### config.mk
export PLATFORM = ihp-sg13g2
export DESIGN_NAME = alu16_pipe
export DESIGN_NICKNAME = d
export VERILOG_FILES = /design/src/rtl/hack_pkg.sv /design/src/rtl/alu_operand_pre.sv /design/src/rtl/alu16_pipe.sv
export SDC_FILE = /design/constraint.sdc
export NUM_CORES = 1
export LEC_CHECK = 0
export ABC_CLOCK_PERIOD_IN_PS = 5600
export BUFFER_PORTS_ARGS = -buffer_cell sg13g2_buf_2
export CAP_MARGIN = 10
export CORE_AREA = 18 18 152 155
export DETAILED_ROUTE_END_ITERATION = 7
export DIE_AREA = 0 0 170 173
export HOLD_SLACK_MARGIN = 0.12
export PLACE_DENSITY = 0.73
export SYNTH_ARGS = -nofsm -noshare
export SYNTH_HDL_FRONTEND = slang
export SYNTH_HIERARCHICAL = 1
export SYNTH_SLANG_ARGS = --single-unit
### constraint.sdc
create_clock -name clk -period 5.6 [get_ports clk]
set_input_delay 0.84 -clock clk [delete_from_list [all_inputs] [get_ports clk]]
set_output_delay 0.84 -clock clk [all_outputs]
set_load 0.05 [all_outputs]
### src/rtl/hack_pkg.sv
// Shared Hack ALU types, opcodes and the Not16 inverter.
// Imported by the ALU pipeline and its operand pre-processor.
package hack_pkg;

  localparam int HACK_W = 16;

  typedef struct packed {
    logic zx;
    logic nx;
    logic zy;
    logic ny;
    logic f;
    logic no;
  } alu_ctrl_t;

  localparam logic [5:0] ALU_ZERO      = 6'b101010;
  localparam logic [5:0] ALU_ONE       = 6'b111111;
  localparam logic [5:0] ALU_NEG1      = 6'b111010;
  localparam logic [5:0] ALU_X         = 6'b001100;
  localparam logic [5:0] ALU_X_PLUS_Y  = 6'b000010;
  localparam logic [5:0] ALU_X_MINUS_Y = 6'b010011;
  localparam logic [5:0] ALU_X_AND_Y   = 6'b000000;

  // Not16: bitwise inverter used for operand and result negation
  function automatic logic [HACK_W-1:0] not16(
    input logic [HACK_W-1:0] a
  );
    return ~a;
  endfunction

endpackage

### src/rtl/alu_operand_pre.sv
// Hack ALU operand pre-processing: optional zero, then optional invert.
// Purely combinational; one instance per operand.
module alu_operand_pre
  import hack_pkg::*;
(
  input  logic [HACK_W-1:0] op_i,
  input  logic              zero_i,
  input  logic              inv_i,
  output logic [HACK_W-1:0] op_o
);

  logic [HACK_W-1:0] z;

  assign z    = zero_i ? '0 : op_i;
  assign op_o = inv_i ? not16(z) : z;

endmodule

### src/rtl/alu16_pipe.sv
// Two-stage pipelined Hack ALU with valid/ready flow control.
// S1 holds pre-processed operands, S2 holds result and flags.
module alu16_pipe
  import hack_pkg::*;
#(
  parameter int WIDTH = 16
) (
  input  logic             clk,
  input  logic             reset_n,
  input  logic             in_valid,
  output logic             in_ready,
  input  logic [WIDTH-1:0] x,
  input  logic [WIDTH-1:0] y,
  input  logic [5:0]       ctrl,
  output logic             out_valid,
  input  logic             out_ready,
  output logic [WIDTH-1:0] out,
  output logic             zr,
  output logic             ng
);

  alu_ctrl_t c;
  assign c = alu_ctrl_t'(ctrl);

  logic [HACK_W-1:0] xp, yp;

  alu_operand_pre u_pre_x (
    .op_i   (x),
    .zero_i (c.zx),
    .inv_i  (c.nx),
    .op_o   (xp)
  );

  alu_operand_pre u_pre_y (
    .op_i   (y),
    .zero_i (c.zy),
    .inv_i  (c.ny),
    .op_o   (yp)
  );

  logic              s1_valid_q, s1_valid_d;
  logic [HACK_W-1:0] xp_q, xp_d;
  logic [HACK_W-1:0] yp_q, yp_d;
  logic              f_q, f_d;
  logic              no_q, no_d;

  logic              s2_valid_q, s2_valid_d;
  logic [HACK_W-1:0] out_q, out_d;
  logic              zr_q, zr_d;
  logic              ng_q, ng_d;

  logic              s1_adv, s2_adv;
  logic [HACK_W-1:0] r, res;

  assign s2_adv   = !s2_valid_q || out_ready;
  assign s1_adv   = !s1_valid_q || s2_adv;
  assign in_ready = s1_adv;

  // S1 next state: capture operands only on an accepted op
  always_comb begin
    s1_valid_d = s1_valid_q;
    xp_d       = xp_q;
    yp_d       = yp_q;
    f_d        = f_q;
    no_d       = no_q;
    if (s1_adv) begin
      s1_valid_d = in_valid;
      if (in_valid) begin
        xp_d = xp;
        yp_d = yp;
        f_d  = c.f;
        no_d = c.no;
      end
    end
  end

  // S1 registers
  always_ff @(posedge clk) begin
    if (!reset_n) begin
      s1_valid_q <= 1'b0;
      xp_q       <= '0;
      yp_q       <= '0;
      f_q        <= 1'b0;
      no_q       <= 1'b0;
    end else begin
      s1_valid_q <= s1_valid_d;
      xp_q       <= xp_d;
      yp_q       <= yp_d;
      f_q        <= f_d;
      no_q       <= no_d;
    end
  end

  assign r   = f_q ? (xp_q + yp_q) : (xp_q & yp_q);
  assign res = no_q ? not16(r) : r;

  // S2 next state: take S1 contents when it moves forward
  always_comb begin
    s2_valid_d = s2_valid_q;
    out_d      = out_q;
    zr_d       = zr_q;
    ng_d       = ng_q;
    if (s2_adv) begin
      s2_valid_d = s1_valid_q;
      if (s1_valid_q) begin
        out_d = res;
        zr_d  = (res == '0);
        ng_d  = res[HACK_W-1];
      end
    end
  end

  // S2 registers
  always_ff @(posedge clk) begin
    if (!reset_n) begin
      s2_valid_q <= 1'b0;
      out_q      <= '0;
      zr_q       <= 1'b0;
      ng_q       <= 1'b0;
    end else begin
      s2_valid_q <= s2_valid_d;
      out_q      <= out_d;
      zr_q       <= zr_d;
      ng_q       <= ng_d;
    end
  end

  assign out_valid = s2_valid_q;
  assign out       = out_q;
  assign zr        = zr_q;
  assign ng        = ng_q;

endmodule

### ihp-sg13g2_excerpts/config.mk
# From ihp-sg13g2/config.mk (excerpt)
# The design's config.mk overrides what is set with ?=.
export DONT_USE_CELLS += \
sg13g2_lgcp_1 \
sg13g2_sighold \
sg13g2_slgcp_1 \
sg13g2_dfrbp_2
export MIN_ROUTING_LAYER    ?= Metal2
export MAX_ROUTING_LAYER    ?= Metal5
### ihp-sg13g2_excerpts/tech.lef
# From ihp-sg13g2/lef/sg13g2_tech.lef (excerpt)
LAYER Metal1
  TYPE ROUTING ;
  DIRECTION HORIZONTAL ;
  PITCH 0.42 ;
  WIDTH 0.16 ;
END Metal1
LAYER Metal2
  TYPE ROUTING ;
  DIRECTION VERTICAL ;
  PITCH 0.48 ;
  WIDTH 0.20 ;
END Metal2
LAYER Metal3
  TYPE ROUTING ;
  DIRECTION HORIZONTAL ;
  PITCH 0.42 ;
  WIDTH 0.20 ;
END Metal3
LAYER Metal4
  TYPE ROUTING ;
  DIRECTION VERTICAL ;
  PITCH 0.48 ;
  WIDTH 0.20 ;
END Metal4
LAYER Metal5
  TYPE ROUTING ;
  DIRECTION HORIZONTAL ;
  PITCH 0.42 ;
  WIDTH 0.20 ;
END Metal5
# From ihp-sg13g2/lef/sg13g2_stdcell.lef (excerpt)
SITE CoreSite
  CLASS CORE ;
  SIZE 0.48 BY 3.78 ;
END CoreSite
### ihp-sg13g2_excerpts/setRC.tcl
# From ihp-sg13g2/setRC.tcl (excerpt)
# kohm/um and pF/um, for estimates until the routed wires are extracted.
set_layer_rc -layer Metal2 -resistance 2.53519E-03 -capacitance 1.69121E-04
set_layer_rc -layer Metal3 -resistance 1.54329E-03 -capacitance 1.82832E-04
set_layer_rc -layer Metal4 -resistance 6.31424E-04 -capacitance 1.66454E-04
set_layer_rc -layer Metal5 -resistance 6.84051E-04 -capacitance 8.57431E-05
set_wire_rc -signal -resistance 2.07259E-03 -capacitance 1.73072E-04
set_wire_rc -clock -resistance 2.48603E-03 -capacitance 1.44812E-04
### ihp-sg13g2_excerpts/cells.lib
/* An excerpt, not the whole library; the values are those that the flow read. It holds, for a
   selection of cell families, the type with the most instances after synthesis (run 1). Some cells
   of the worst setup path after synthesis (run 1) are included. Some of that path's arcs have their
   delay table, in full. Other cells, attributes and tables are omitted. */
/* ihp-sg13g2/lib/sg13g2_stdcell_typ_1p20V_25C.lib */
library (sg13g2_stdcell_typ_1p20V_25C) {
  delay_model : table_lookup;
  capacitive_load_unit (1,pf);
  leakage_power_unit : "1pW";
  time_unit : "1ns";
  voltage_unit : "1V";
  input_threshold_pct_fall : 50;
  input_threshold_pct_rise : 50;
  nom_temperature : 25;
  nom_voltage : 1.2;
  output_threshold_pct_fall : 50;
  output_threshold_pct_rise : 50;
  slew_lower_threshold_pct_fall : 20;
  slew_lower_threshold_pct_rise : 20;
  slew_upper_threshold_pct_fall : 80;
  slew_upper_threshold_pct_rise : 80;
  operating_conditions (sg13g2_stdcell_typ_1p20V_25C) {
    process : 1;
    temperature : 25;
    voltage : 1.2;
  }
  lu_table_template (TIMING_DELAY_7x7ds1) {
    variable_1 : input_net_transition;
    variable_2 : total_output_net_capacitance;
  }
  cell (sg13g2_a21oi_1) {
    area : 9.072;
    cell_leakage_power : 114.477;
    pin (Y) {
      direction : "output";
      function : "!((A1*A2)+B1)";
    }
    pin (A1) {
      direction : "input";
      capacitance : 0.00301392;
      rise_capacitance : 0.00298592;
      fall_capacitance : 0.00304192;
    }
    pin (A2) {
      direction : "input";
      capacitance : 0.00304949;
      rise_capacitance : 0.00309582;
      fall_capacitance : 0.00300316;
    }
    pin (B1) {
      direction : "input";
      capacitance : 0.00287829;
      rise_capacitance : 0.0029488;
      fall_capacitance : 0.00280779;
    }
  }
  cell (sg13g2_and2_1) {
    area : 9.072;
    cell_leakage_power : 137.61;
    pin (X) {
      direction : "output";
      function : "(A*B)";
      timing () {
        related_pin : "B";
        timing_sense : positive_unate;
        timing_type : combinational;
        cell_fall (TIMING_DELAY_7x7ds1) {
          index_1 ("0.0186, 0.0966, 0.174, 0.3294, 0.6408, 1.263, 2.5074");
          index_2 ("0.001, 0.0234, 0.039, 0.0648, 0.108, 0.18, 0.3");
          values ( \
            "0.0614448, 0.117965, 0.153018, 0.210706, 0.306659, 0.466508, 0.732921", \
            "0.0973659, 0.155017, 0.190214, 0.247848, 0.344, 0.503835, 0.770086", \
            "0.120862, 0.179861, 0.215178, 0.272913, 0.36892, 0.528953, 0.795142", \
            "0.154212, 0.216689, 0.252002, 0.309939, 0.406068, 0.566132, 0.832455", \
            "0.199945, 0.269128, 0.304506, 0.362277, 0.458214, 0.618285, 0.88465", \
            "0.256306, 0.336777, 0.373573, 0.431159, 0.526749, 0.68673, 0.952606", \
            "0.325908, 0.424188, 0.463893, 0.524454, 0.62005, 0.77953, 1.04597" \
          );
        }
      }
    }
    pin (A) {
      direction : "input";
      capacitance : 0.00254256;
      rise_capacitance : 0.00254437;
      fall_capacitance : 0.00254074;
    }
    pin (B) {
      direction : "input";
      capacitance : 0.00253612;
      rise_capacitance : 0.0025895;
      fall_capacitance : 0.00248274;
    }
  }
  cell (sg13g2_buf_1) {
    area : 7.2576;
    pin (X) {
      direction : "output";
      function : "A";
      timing () {
        related_pin : "A";
        timing_sense : positive_unate;
        timing_type : combinational;
        cell_rise (TIMING_DELAY_7x7ds1) {
          index_1 ("0.0186, 0.0966, 0.174, 0.3294, 0.6408, 1.263, 2.5074");
          index_2 ("0.001, 0.0234, 0.039, 0.0648, 0.108, 0.18, 0.3");
          values ( \
            "0.0497009, 0.115315, 0.158891, 0.230819, 0.350969, 0.551218, 0.884669", \
            "0.0829743, 0.149228, 0.192875, 0.26469, 0.385024, 0.585176, 0.91895", \
            "0.103788, 0.170779, 0.214343, 0.286279, 0.406452, 0.606907, 0.940268", \
            "0.132908, 0.202704, 0.246186, 0.317797, 0.437829, 0.63809, 0.971759", \
            "0.172056, 0.249008, 0.292117, 0.363637, 0.483223, 0.683356, 1.01661", \
            "0.224761, 0.315172, 0.358203, 0.429152, 0.5489, 0.747993, 1.08054", \
            "0.295565, 0.406667, 0.45348, 0.525325, 0.64542, 0.845755, 1.1786" \
          );
        }
      }
    }
    pin (A) {
      direction : "input";
      capacitance : 0.00226339;
      rise_capacitance : 0.00229273;
      fall_capacitance : 0.00223405;
    }
  }
  cell (sg13g2_dfrbpq_1) {
    area : 48.9888;
    cell_leakage_power : 510.516;
    pin (Q) {
      direction : "output";
      function : "IQ";
    }
    pin (CLK) {
      direction : "input";
      capacitance : 0.00276968;
      rise_capacitance : 0.00296935;
      fall_capacitance : 0.00253673;
    }
    pin (D) {
      direction : "input";
      capacitance : 0.00141962;
      rise_capacitance : 0.00140953;
      fall_capacitance : 0.00142972;
    }
    pin (RESET_B) {
      direction : "input";
      capacitance : 0.00508666;
      rise_capacitance : 0.00509659;
      fall_capacitance : 0.00507838;
    }
    ff (IQ,IQN) {
      clear : "RESET_B'";
      clocked_on : "CLK";
      next_state : "D";
    }
  }
  cell (sg13g2_xnor2_1) {
    area : 14.5152;
    cell_leakage_power : 194.767;
    pin (Y) {
      direction : "output";
      function : "!(A^B)";
    }
    pin (A) {
      direction : "input";
      capacitance : 0.00562179;
      rise_capacitance : 0.00565498;
      fall_capacitance : 0.0055886;
    }
    pin (B) {
      direction : "input";
      capacitance : 0.00508831;
      rise_capacitance : 0.00510961;
      fall_capacitance : 0.00506701;
    }
  }
}
; Word-level counts from Yosys, hierarchy flattened
; Cells that the tools add are included.
[word_totals]
regBits = 54
in_bits = 42
output_inout_bits = 20
word_cells = 27
[op_classes]
add_sub_neg = 1
n_mux = 6
n_bitwise = 4
reduce_logical = 7
[op_table]
columns = operator, n
row1 = two-way mux 16 bit, 6
row2 = NOT 16 bit, 3
row3 = adder 16 bit, 1
row4 = AND 16 bit, 1
row5 = logical NOT 16 bit, 1
row6 = AND reduction 2 bit, 2
row7 = logical NOT 1 bit, 2
row8 = logical OR 1 bit, 2

; Logic depth before layout (Yosys ltp)
; Gate-level depths: netlist (run 1).
[depth]
word_depth = 5
mapped_depth = 15
depth_no_buf = 11

; Hierarchy
; Netlist (run 1), hierarchy kept.
[modules_own_cells]
columns = module, instances, cells_each, area_per_inst_um2, seq_area_each_um2
row1 = alu16_pipe, 1, 473, 6976.2, 2596.4
row2 = alu_operand_pre, 2, 35, 448.2, 0.0

; Least setup slack after synthesis (run 1)
; No wires, ideal clock.
[synth_path]
path_type = input port to flip-flop
startpoint = input port out_ready
endpoint = register yp_q[0]
setup_time_ps = 117
arrival_ps = 2009
required_time_ps = 5483
slack_ps = 3474
path_stages = 7
path_buffers = 2
cell_sequence = nor2b_1 -> nand2_1 -> nand2_1 -> buf_1 -> buf_1 -> mux2_2 -> and2_1
[synth_between]
elab_chain_cells = 3
[synth_lines]
columns = item, line
row1 = from (decl), alu16_pipe.sv:16  ; input logic out_ready,
row2 = logical OR 1 bit, alu16_pipe.sv:55  ; assign s2_adv = !s2_valid_q || out_ready;
row3 = logical OR 1 bit, alu16_pipe.sv:56  ; assign s1_adv = !s1_valid_q || s2_adv;
row4 = via in_ready, alu16_pipe.sv:11  ; output logic in_ready,
row5 = AND reduction 2 bit (no source line), -
row6 = to (signal assigned), alu16_pipe.sv:88  ; yp_q <= yp_d;
row7 = to (decl), alu16_pipe.sv:43  ; logic [HACK_W-1:0] yp_q, yp_d;
; The timed path passes the listed nets, and every way through them passes these cells.
; A chain may end at the register's enable or synchronous reset.

; Final worst setup path (run 1)
[layout_path]
startpoint = register yp_q[3]
endpoint = register zr_q, in the netlist zr
[layout_between]
elab_chain_cells = 5
elab_cells_between_ends = 6
classes_between = 1 x add/sub / 2 x mux / 2 x bitwise / 1 x reduce/logical
[layout_lines]
columns = item, line
row1 = adder 16 bit or AND 16 bit (tied branches), alu16_pipe.sv:94  ; assign r = f_q ? (xp_q + yp_q) : (xp_q & yp_q);
row2 = two-way mux 16 bit *, alu16_pipe.sv:94
row3 = NOT 16 bit, hack_pkg.sv:28  ; return ~a;
row4 = two-way mux 16 bit *, alu16_pipe.sv:95  ; assign res = no_q ? not16(r) : r;
row5 = logical NOT 16 bit *, alu16_pipe.sv:107  ; zr_d = (res == '0);
row6 = to (signal assigned), alu16_pipe.sv:123  ; zr_q <= zr_d;
row7 = to (decl), alu16_pipe.sv:49  ; logic zr_q, zr_d;
; Mark *: on every way between the ends. The rest lies on a longest branch, timed or not.

; Cells and area after synthesis (run 1), for the excerpt's cell types
[synth_cell_usage]
columns = lib_cell, n, total_area_um2
row1 = dfrbpq_1, 53, 2596.4
row2 = xnor2_1, 49, 711.2
row3 = a21oi_1, 44, 399.2
row4 = and2_1, 43, 390.1
row5 = buf_1, 27, 196.0
row6 = other types (33), 327, 3579.7
row7 = total, 543, 7872.5

; Slew, load and delay along the worst setup path after synthesis (run 1)
; No wires, ideal clock.
[synth_launch]
path_type = input port to flip-flop
input_arrival_ns = 0.8400
[synth_path_arcs]
columns = lib_cell, pins, edges, in_slew_ns, fanout, load_cap_pF, cell_delay_ns
row1 = nor2b_1, A to Y, fall to rise, 0.0000, 4, 0.0119, 0.0930
row2 = nand2_1, B to Y, rise to fall, 0.1168, 3, 0.0559, 0.3078
row3 = nand2_1, B to Y, fall to rise, 0.3186, 1, 0.0023, 0.0906
row4 = buf_1, A to X, rise to rise, 0.0721, 7, 0.0273, 0.1494
row5 = buf_1, A to X, rise to rise, 0.1195, 10, 0.0510, 0.2325
row6 = mux2_2, S to X, rise to fall, 0.2151, 1, 0.0025, 0.2253
row7 = and2_1, B to X, fall to fall, 0.0364, 1, 0.0014, 0.0708
[synth_path_end]
arrival_ns = 2.0093
required_time_ns = 5.4829
slack_ns = 3.4736

==> results of run 1 <==
sequential cells by signal (all words and copies together) (netlist names):
register,count
out_valid,1
xp_q,16
s1_valid_q,1
zr,1
no_q,1
out,16
f_q,1
yp_q,16
layout by cell type (no fill, tap or decap), types with 2 or more instances in the layout:
cell      count
nand3_1      11
buf_2        61
nor3_1       13
nand3b_1      4
a22oi_1       4
buf_4         9
and3_1        2
nand4_1       5
xnor2_1      49
nor2b_1       3
nor2_1       35
nand2b_1     36
or2_1         7
nand2_1      40
tiehi        53
buf_1        29
or4_1         4
and4_1        4
or3_1         5
dfrbpq_1     53
and2_1       43
a21oi_1      44
a21o_1        8
nand2_2       2
xor2_1        4
inv_1        22
o21ai_1      32
mux2_1       35
or3_2         2
or4_2         2
nor4_1        9
a221oi_1     14
through the flow:
step           cells  util [%]
5_1_grt          649      47.2
2_1_floorplan    595         -
6_report         649      47.2
3_3_place_gp     637      46.4
4_1_cts          649      47.2
3_5_place_dp     637      46.4
cells by family (layout without fill, tap and decap cells):
logic type | count (synthesis) | in the layout | synth area share (%)
flops | 53 | 53 | 33.0
simple gates | 230 | 230 | 26.7
buf+inv | 68 | 122 | 8.99
mux | 36 | 36 | 8.32
other cells | 1 | 53 | 0.0922
compound gates | 102 | 102 | 13.2
xor+xnor | 53 | 53 | 9.77
critical path, stage by stage, from the launching register on:
cell and delay (ns):
dfrbpq_1 0.30, inv_1 0.08, or4_2 0.26, a22oi_1 0.27, a21o_1 0.25, a21oi_1 0.14
or2_1 0.15, xnor2_1 0.10, a221oi_1 0.27, mux2_1 0.23, or4_1 0.19, o21ai_1 0.08
cell type report:
type | instances | area share, %
sequential | 53 | 30.3
timing repair buffer | 90 | 8.92
clock buffer | 9 | 1.52
tie | 53 | 4.49
clock inverter | 3 | 0.191
inverter | 20 | 1.33
multi-input combinational | 421 | 53.2
worst max-delay path by stage:
stage,endpoint,slack [ns],cells past startpoint
final,zr,3.16,11
after detailed placement,zr,3.18,11
after CTS,zr,3.17,11
after global placement,zr,3.29,11
after global routing,zr,2.94,11
after floorplan,yp_q[0],3.47,7
power breakdown:
group          internal (mW)  switching (mW)
sequential             0.539          0.0215
clock                 0.0610          0.0846
combinational         0.0759          0.0862
total                  0.676           0.192
metal layers:
layer	GRT usage [%]	share of wire (%)	wire (um)
Metal3	11.7	46	6790
Metal4	0.0909	4.3	637
Metal5	0	0.35	51
Metal2	16.4	49	7240
==> key figures, run 1 <==
Critical path
  • Reg2reg start: yp_q[3]
  • Worst Setup End Kind: register
  • CP Data Arrival Time: 2.55 ns
  • CP max FO: 8
  • Reg2reg path depth: 11
  • CP startpoint kind: register
  • R2R Setup Slk: ~3.2 ns
  • Setup CP Type: register to register
  • Worst r2r dst: zr
  • WP data required: about 5.7 ns
  • Worst setup path startpoint: yp_q[3]

Yosys
  • Top post-synthesis cells by area: dfrbpq_1, xnor2_1, mux2_1, a21oi_1, and2_1
  • Syn Std Cell Area: about 7900 um2
  • Prevailing post-synth register cell: dfrbpq_1
  • Synth unique cells: 38
  • Mean Syn Cell Area: 14.5 um2
  • Sequential element share of the synthesized area: about a third
  • Synth warn: 5
  • Most common cell in the synthesized netlist: dfrbpq_1
  • Post-synthesis register bit count: 53
  • Top-area cell type share of the netlist area: approximately a third
  • Yosys top cell by area: dfrbpq_1
  • Leading cell types by count after synthesis: dfrbpq_1, xnor2_1, a21oi_1
  • Cells after Synth: about 540

Floorplanning
  • Site Rows: 36
  • Tapcells: 0
  • Core ar.: ~18000 um2
  • Initial Utilization: between 40% and 50%
  • Chip width: about 170 um
  • Die height: around 170 um
  • I/O pins: 62
  • DIE AREA: 29400 um2

Clock network
  • Clk sink count: 53
  • Setup Buffers After CTS: 0
  • Skew-Pair Late Insertion Delay: 0.24 ns
  • TritonCTS clock tree: done
  • CTS Root Cell: buf_4
  • Reg clk slew, reported paths: 0.06 ns
  • Number of H-tree levels: 3
  • Cts hold-fix bufs: 0
  • Clock Tree Buf Depth: 2
  • CTS Buf Count: 9
  • Resized cells post-CTS: 0

Route
  • Routed WL: around 15 mm
  • Pre-antenna DRT Iters: 4
  • Vias: 3785
  • Drt via density: around 5.8
  • DR DRC count: 0
  • Detail Route Antenna Nets: 0
  • Initial DRC count: 336
  • WL/cell: 22.7 um

Timing
  • Fmax: around 0.4 GHz
  • Slew @ Worst Pin: 0.393 ns
  • Rel. slew slack: 84.3%
  • Final Hold Fails: 0
  • Post-layout min period: around 2.4 ns
  • Max-fanout violation count: 0
  • Final setup viols: 0
  • Period utilisation layout: 43.5%
  • Skew final: 0.00985 ns
  • RSZ-0062 raised after global routing: no
  • Hold slack: approximately 0.30 ns
  • Setup TNS: 0 ns
  • Worst setup margin: 3.16 ns
  • Slew Limit Fails: 0

Place
  • RePlAce Congestion: 0.516
  • Place WS: between 3 and 4 ns
  • Port bufs: 61
  • DP Area: 8420 um2
  • Post-DP HPWL: roughly 12 mm

Global route
  • Vias in the first global route: approximately 3800
  • Gr usage total: 6.92%
  • Grt ovf: 0
  • First-pass GRT wire length: 23.9 mm
  • Initial antenna violation count: 0
  • Largest net degree at the start of global routing: 9

Pwr
  • Leak: 622 nW
  • Power Density: 101 nW/um2
  • Total power: roughly 870 uW
  • Worst-case vdd ir drop: roughly 2.3 mV

Min path
  • Worst min-delay path class: register to register
  • Hold Startpoint: out[8]
  • Hold Path End: out[8]
  • Hold path depth: 2

Cells and area
  • Layout cell share with drive strength beyond 1: ~12%
  • Final net count: 690
  • Design area: 8570 um2
  • Area of the multi-input gates: 4560 um2
  • Area grow syn2layout: 8.83%
  • Antenna diodes: 0
  • Reg area: 2600 um2
  • Fillers: approximately 1200

Flow run
  • Max Cap Violations: 0

Status
  • Outcome: completed
Power figures use the tool's default switching activity.
==> run 2, diff against run 1 <==
- ABC_CLOCK_PERIOD_IN_PS: 5600 -> 2330
- clock period: 5.6 -> 2.33 ns (I/O delays scaled with it)
==> run 2 against run 1 <==
Net effect:
- sequential power up 140%
- sequential cell count unchanged
- hold slack worse by 0.010 ns
- total power up 140%
- cell area up 1.7%
- setup slack worse by 3.1 ns
- fmax up 6.9%
- wire length up 2.2%
- die area unchanged
- largest cell class unchanged
- highest routed layer unchanged
==> key figures, run 2 (synthesized netlist as in run 1, its figures left out) <==
Critical path
  • Crit path max-delay cell type: dfrbpq_1
  • CP startpoint kind: register
  • WP data required: 2.45 ns
  • Critical path, cell by cell: a22oi_1 > or4_2 > a22oi_1 > buf_2 > a221oi_1 > o21ai_1 > buf_1 > a21oi_1 > a221oi_1 > nand4_1 > mux2_1 > or4_1 > o21ai_1
  • WP buf/inv: 2
  • CP Data Arrival Time: 2.40 ns
  • Reg2reg start: xp_q[0]
  • Worst stage delay on the critical path: around 0.24 ns
  • CP max FO: 7
  • Setup CP Type: register to register
  • Crit-path leading delay family: compound AO/OA/AOI/OAI gates
  • Worst Setup End Kind: register
  • Worst setup path startpoint: xp_q[0]

Timing
  • Skew final: between 0.01 and 0.015 ns
  • Post-layout min period: 2.28 ns
  • Rel. slew slack: around 85%
  • Worst setup margin: between 0.05 and 0.06 ns
  • Slew Limit Fails: 0
  • Period utilisation layout: 97.8%
  • Max-fanout violation count: 0
  • Fmax: between 0.4 and 0.5 GHz
  • Slew @ Worst Pin: 0.365 ns
  • Final setup viols: 0
  • Final Hold Fails: 0
  • Setup TNS: 0 ns

Flow run
  • Max Cap Violations: 0

Cells and area
  • Core Util, Final: 48.0%
  • Area grow syn2layout: 10.6%
  • Commonest non-fill, non-tap cell in the layout: buf_2
  • Antenna diodes: 0
  • Fillers: ~1100
  • Final net count: around 710
  • Layout cell share with drive strength beyond 1: 12.4%
  • Commonest cells after routing, fill and taps aside: buf_2, dfrbpq_1, tiehi

Clock network
  • Number of H-tree levels: 3
  • Resized cells post-CTS: 0
  • CTS Buf Count: 9
  • Clock Tree Buf Depth: 2
  • CTS Root Cell: buf_4
  • TritonCTS clock tree: done
  • Skew-Pair Late Insertion Delay: 0.25 ns
  • Cts hold-fix bufs: 0
  • Clk sink count: 53
  • Reg clk slew, reported paths: 0.05 ns

Floorplanning
  • Core ar.: about 18000 um2
  • Tapcells: 0
  • Die height: 173 um
  • Site Rows: 36
  • DIE AREA: 29400 um2
  • I/O pins: 62
  • Chip width: 170 um
  • Initial Utilization: between 40% and 50%

Route
  • Routed wl Metal4: 774 um
  • Initial DRC count: about 300
  • Highest metal used: Metal5
  • WL/cell: between 20 and 25 um
  • Detail Route Antenna Nets: 0
  • Pre-antenna DRT Iters: 5
  • DR DRC count: 0
  • Vias: 3964
  • WL Metal2: 7.28 mm
  • Routed WL: 15.0 mm
  • Metal3 Routed Length: 6.99 mm
  • Drt via density: 5.93

Pwr
  • Sequential Power Share: 63.7%
  • Total power: 2.11 mW
  • Clk pwr share: roughly 17%
  • NetSw: 475 uW
  • Logic pwr share: 19.3%
  • Sw Ratio: 22.6%
  • Leak: 626 nW
  • Pint: 1.63 mW
  • Worst-case vdd ir drop: 3.16 mV
  • Power Density: 242 nW/um2

Global route
  • Vias in the first global route: slightly below 4000
  • Largest net degree at the start of global routing: 9
  • Initial antenna violation count: 0
  • Gr usage total: 6.94%
  • Grt ovf: 0
  • First-pass GRT wire length: ~24 mm

Place
  • Port bufs: 61
  • RePlAce Congestion: 0.514
  • Place WS: 0.0133 ns
  • Post-DP HPWL: 12.1 mm

Status
  • Outcome: completed

Min path
  • Worst min-delay path class: primary input to register
  • Hold Startpoint: in_valid
run 2: final timing paths:
kind	depth (start not counted)	slack, ns	endpoint
max reg2reg	13	0.05	zr
max	13	0.05	zr
min reg2reg	2	0.30	out[14]
min	3	0.29	s1_valid_q
run 2: stage by stage:
step,std cells,hold WS [ns],instance area (um2)
final,668,0.287,8710
after floorplan,595,0.320,8250
after global placement,643,0.284,8460
after global routing,668,0.273,8710
after detailed placement,643,0.291,8460
after CTS,655,0.274,8610
run 2: layout make-up:
| type | count | area [um2] | share of cell area (%) |
|---|---|---|---|
| Clock inverter | 3 | 16.3 | 0.187 |
| Tie cell | 53 | 385 | 4.42 |
| Inverter | 20 | 114 | 1.31 |
| Clock buffer | 9 | 131 | 1.50 |
| Multi-Input combinational cell | 421 | 4560 | 52.4 |
| Timing Repair Buffer | 109 | 905 | 10.4 |
| Sequential cell | 53 | 2600 | 29.8 |
run 2: per-layer routing:
layer	vias to the layer above	track usage [%]
Metal3	154	11.6
Metal4	2	0.212
Metal5	-	0
Metal1	2085	-
Metal2	1723	16.4
run 2: what timing repair did:
action | 4_1_cts | 5_1_grt
setup endpoints to repair | 1 | 3
setup buffers | 0 | 13
pin swaps | 1 | 8
run 2: power by group through the flow:
stage                     logic, mW  clock network, mW  registers [mW]
after global placement        0.385                  0            1.36
after detailed placement      0.395                  0            1.36
after floorplan               0.329                  0            1.35
final                         0.406              0.359            1.34
after global routing          0.450              0.410            1.35
after CTS                     0.396              0.373            1.34
run 2: worst reg2reg max path: cells and delay by family (launching register included):
kind | cells | stage delay [ns]
flip-flops | 1 | 0.24
AND/OR/NAND/NOR | 3 | 0.60
multiplexers | 1 | 0.16
buffers and inverters | 2 | 0.25
AO/OA/AOI/OAI | 7 | 0.92
==> run 3, diff against run 2 <==
- ABC_AREA: default -> 1
- CORE_AREA: 18 18 152 155 -> 18 18 145 148
- DIE_AREA: 0 0 170 173 -> 0 0 163 166
==> run 3 against run 2 <==
Net effect:
- register-to-register slack improved by 0.42 ns
- combinational power decreased by 3%
- hold slack improved by 0.019 ns
- global-route usage decreased by 0.19 points
- fmax increased by 23%
- largest power group unchanged
==> key figures, run 3 <==
Global route
  • Initial antenna violation count: 0
  • Largest net degree at the start of global routing: 9
  • First-pass GRT wire length: roughly 21 mm
  • Gr usage total: 6.75%
  • Grt ovf: 0
  • Vias in the first global route: 3705

Cells and area
  • Area grow syn2layout: 12.2%
  • Final net count: 722
  • Layout cell share with drive strength beyond 1: 14.1%
  • Core Util, Final: around 50%
  • Commonest cells after routing, fill and taps aside: nand2_1, a21oi_1, o21ai_1, buf_2, inv_1
  • Commonest non-fill, non-tap cell in the layout: nand2_1
  • Antenna diodes: 0

Floorplanning
  • Initial Utilization: 43.3%
  • Tapcells: 0
  • DIE AREA: between 20000 and 30000 um2
  • I/O pins: 62
  • Core ar.: 16300 um2
  • Die height: about 170 um
  • Site Rows: 34
  • Chip width: 163 um

Clock network
  • Setup Buffers After CTS: 0
  • Reg clk slew, reported paths: ~0.05 ns
  • TritonCTS clock tree: done
  • CTS Root Cell: buf_4
  • Clock Tree Buf Depth: 2
  • Skew-Pair Late Insertion Delay: 0.24 ns
  • Number of H-tree levels: 3
  • Resized cells post-CTS: 0
  • CTS Buf Count: 9
  • Cts hold-fix bufs: 0
  • Clk sink count: 53

Yosys
  • Prevailing post-synth register cell: dfrbpq_1
  • Most common cell in the synthesized netlist: nand2_1
  • Cells after Synth: 547
  • Synth unique cells: 27
  • Synth warn: 5
  • Yosys top cell by area: dfrbpq_1
  • Post-synthesis register bit count: 53
  • Top post-synthesis cells by area: dfrbpq_1, nand2_1, a21oi_1, o21ai_1, nand3_1
  • Sequential element share of the synthesized area: 36.8%
  • Leading cell types by count after synthesis: nand2_1, a21oi_1, o21ai_1
  • Top-area cell type share of the netlist area: 36.8%
  • Syn Std Cell Area: 7060 um2
  • Mean Syn Cell Area: ~13 um2

Timing
  • Final setup viols: 0
  • Skew final: 0.00620 ns
  • RSZ-0062 raised after global routing: no
  • Rel. slew slack: 91.0%
  • Slew Limit Fails: 0
  • Slew @ Worst Pin: 0.226 ns
  • Fmax: 0.539 GHz
  • Hold slack: 0.306 ns
  • Max-fanout violation count: 0
  • Final Hold Fails: 0
  • Period utilisation layout: 79.6%
  • Setup TNS: 0 ns
  • Post-layout min period: 1.85 ns

Flow run
  • Max Cap Violations: 0

Place
  • Port bufs: 61
  • Post-DP HPWL: 11.0 mm
  • RePlAce Congestion: 0.535

Route
  • Metal3 Routed Length: 6.00 mm
  • Detail Route Antenna Nets: 0
  • Routed WL: 13.0 mm
  • DR DRC count: 0
  • WL/cell: approximately 19 um
  • WL Metal2: roughly 6.6 mm
  • Pre-antenna DRT Iters: 4
  • Routed wl Metal4: a little under 400 um
  • Drt via density: 5.39
  • Highest metal used: Metal4
  • Initial DRC count: 177
  • Vias: 3673

Status
  • Outcome: completed

Critical path
  • Worst stage delay on the critical path: 0.20 ns
  • CP startpoint kind: register
  • R2R Setup Slk: 0.48 ns
  • Critical path, cell by cell: nand2_2 > o21ai_1 > nand2_1 > nand2_2 > nand2_2 > nand2_2 > nand2_2 > nand3_1 > nand3_1 > nand2_1 > nor2_1 > xnor2_1 > nand3_1 > nor2_1 > nand3_1 > nor3_2 > nand3_1 > a21oi_1
  • Crit path max-delay cell type: dfrbpq_1
  • CP max FO: 3
  • Setup CP Type: register to register
  • Worst Setup End Kind: register
  • CP Data Arrival Time: 1.97 ns
  • Crit-path leading delay family: simple AND/OR/NAND/NOR gates
  • WP buf/inv: 0
  • WP data required: around 2.5 ns

Pwr
  • Power Density: 261 nW/um2
  • Worst-case vdd ir drop: approximately 4.2 mV
  • Leak: 547 nW
  • Total power: 2.07 mW

Min path
  • Worst min-delay path class: register to register
-- run 3: cell count changes in the layout (fill, tap and decap cells not counted), sizes merged, moves of 32 or more --
cell    before  now
mux2        36    0
inv         23   59
nand3       11   52
and2        43    3
nand2       42  166
nand2b      36    4
-- run 3: worst reg2reg max path, stage delays in order, from the launching register on --
cell and delay [ns]:
dfrbpq_1 0.20, nand2_2 0.09, o21ai_1 0.16, nand2_1 0.09, nand2_2 0.05, nand2_2 0.05
nand2_2 0.05, nand2_2 0.06, nand3_1 0.07, nand3_1 0.12, nand2_1 0.07, nor2_1 0.05
xnor2_1 0.11, nand3_1 0.09, nor2_1 0.07, nand3_1 0.12, nor3_2 0.12, nand3_1 0.09
a21oi_1 0.07
-- run 3: per-layer routing --
layer   up-vias  track usage [%]
Metal1     2017                -
Metal2     1573             16.4
Metal4        0                0
Metal5        -                0
Metal3       83             11.1
-- run 3: final cells by class --
type,count,area (um2)
clock buffer,9,131
tie,53,385
multi-input combinational,402,3570
timing repair buffer,105,873
fill,1039,8370
sequential,53,2600
clock inverter,3,16.3
inverter,56,341
-- run 3: stage by stage --
stage,cell area [um2],worst slack (ns),instances
after detailed placement,7770,0.489,669
after global routing,7920,0.195,681
final,7920,0.475,681
after floorplan,7430,0.720,599
after global placement,7770,0.586,669
after CTS,7920,0.457,681
-- run 3: report_power, final --
| group | switching, mW | internal [mW] |
|---|---|---|
| logic | 0.250 | 0.143 |
| clock network | 0.198 | 0.146 |
| registers | 0.0282 | 1.30 |
-- run 3: final timing paths --
| path | from | end | cells after the start |
|---|---|---|---|
| setup / recovery | yp_q[0] | zr | 18 |
| hold / removal | xp_q[8] | xp_q[8] | 2 |
| setup reg to reg | yp_q[0] | zr | 18 |
| hold reg to reg | xp_q[8] | xp_q[8] | 2 |
-- run 3: kinds of logic after synthesis --
group / count (synthesis) / share of synthesized area, %
other: 1 / 0.103
buffers and inverters: 91 / 12.4
AND/OR/NAND/NOR: 247 / 28.5
flip-flops: 53 / 36.8
AO/OA/AOI/OAI: 127 / 16.4
XOR/XNOR: 28 / 5.76
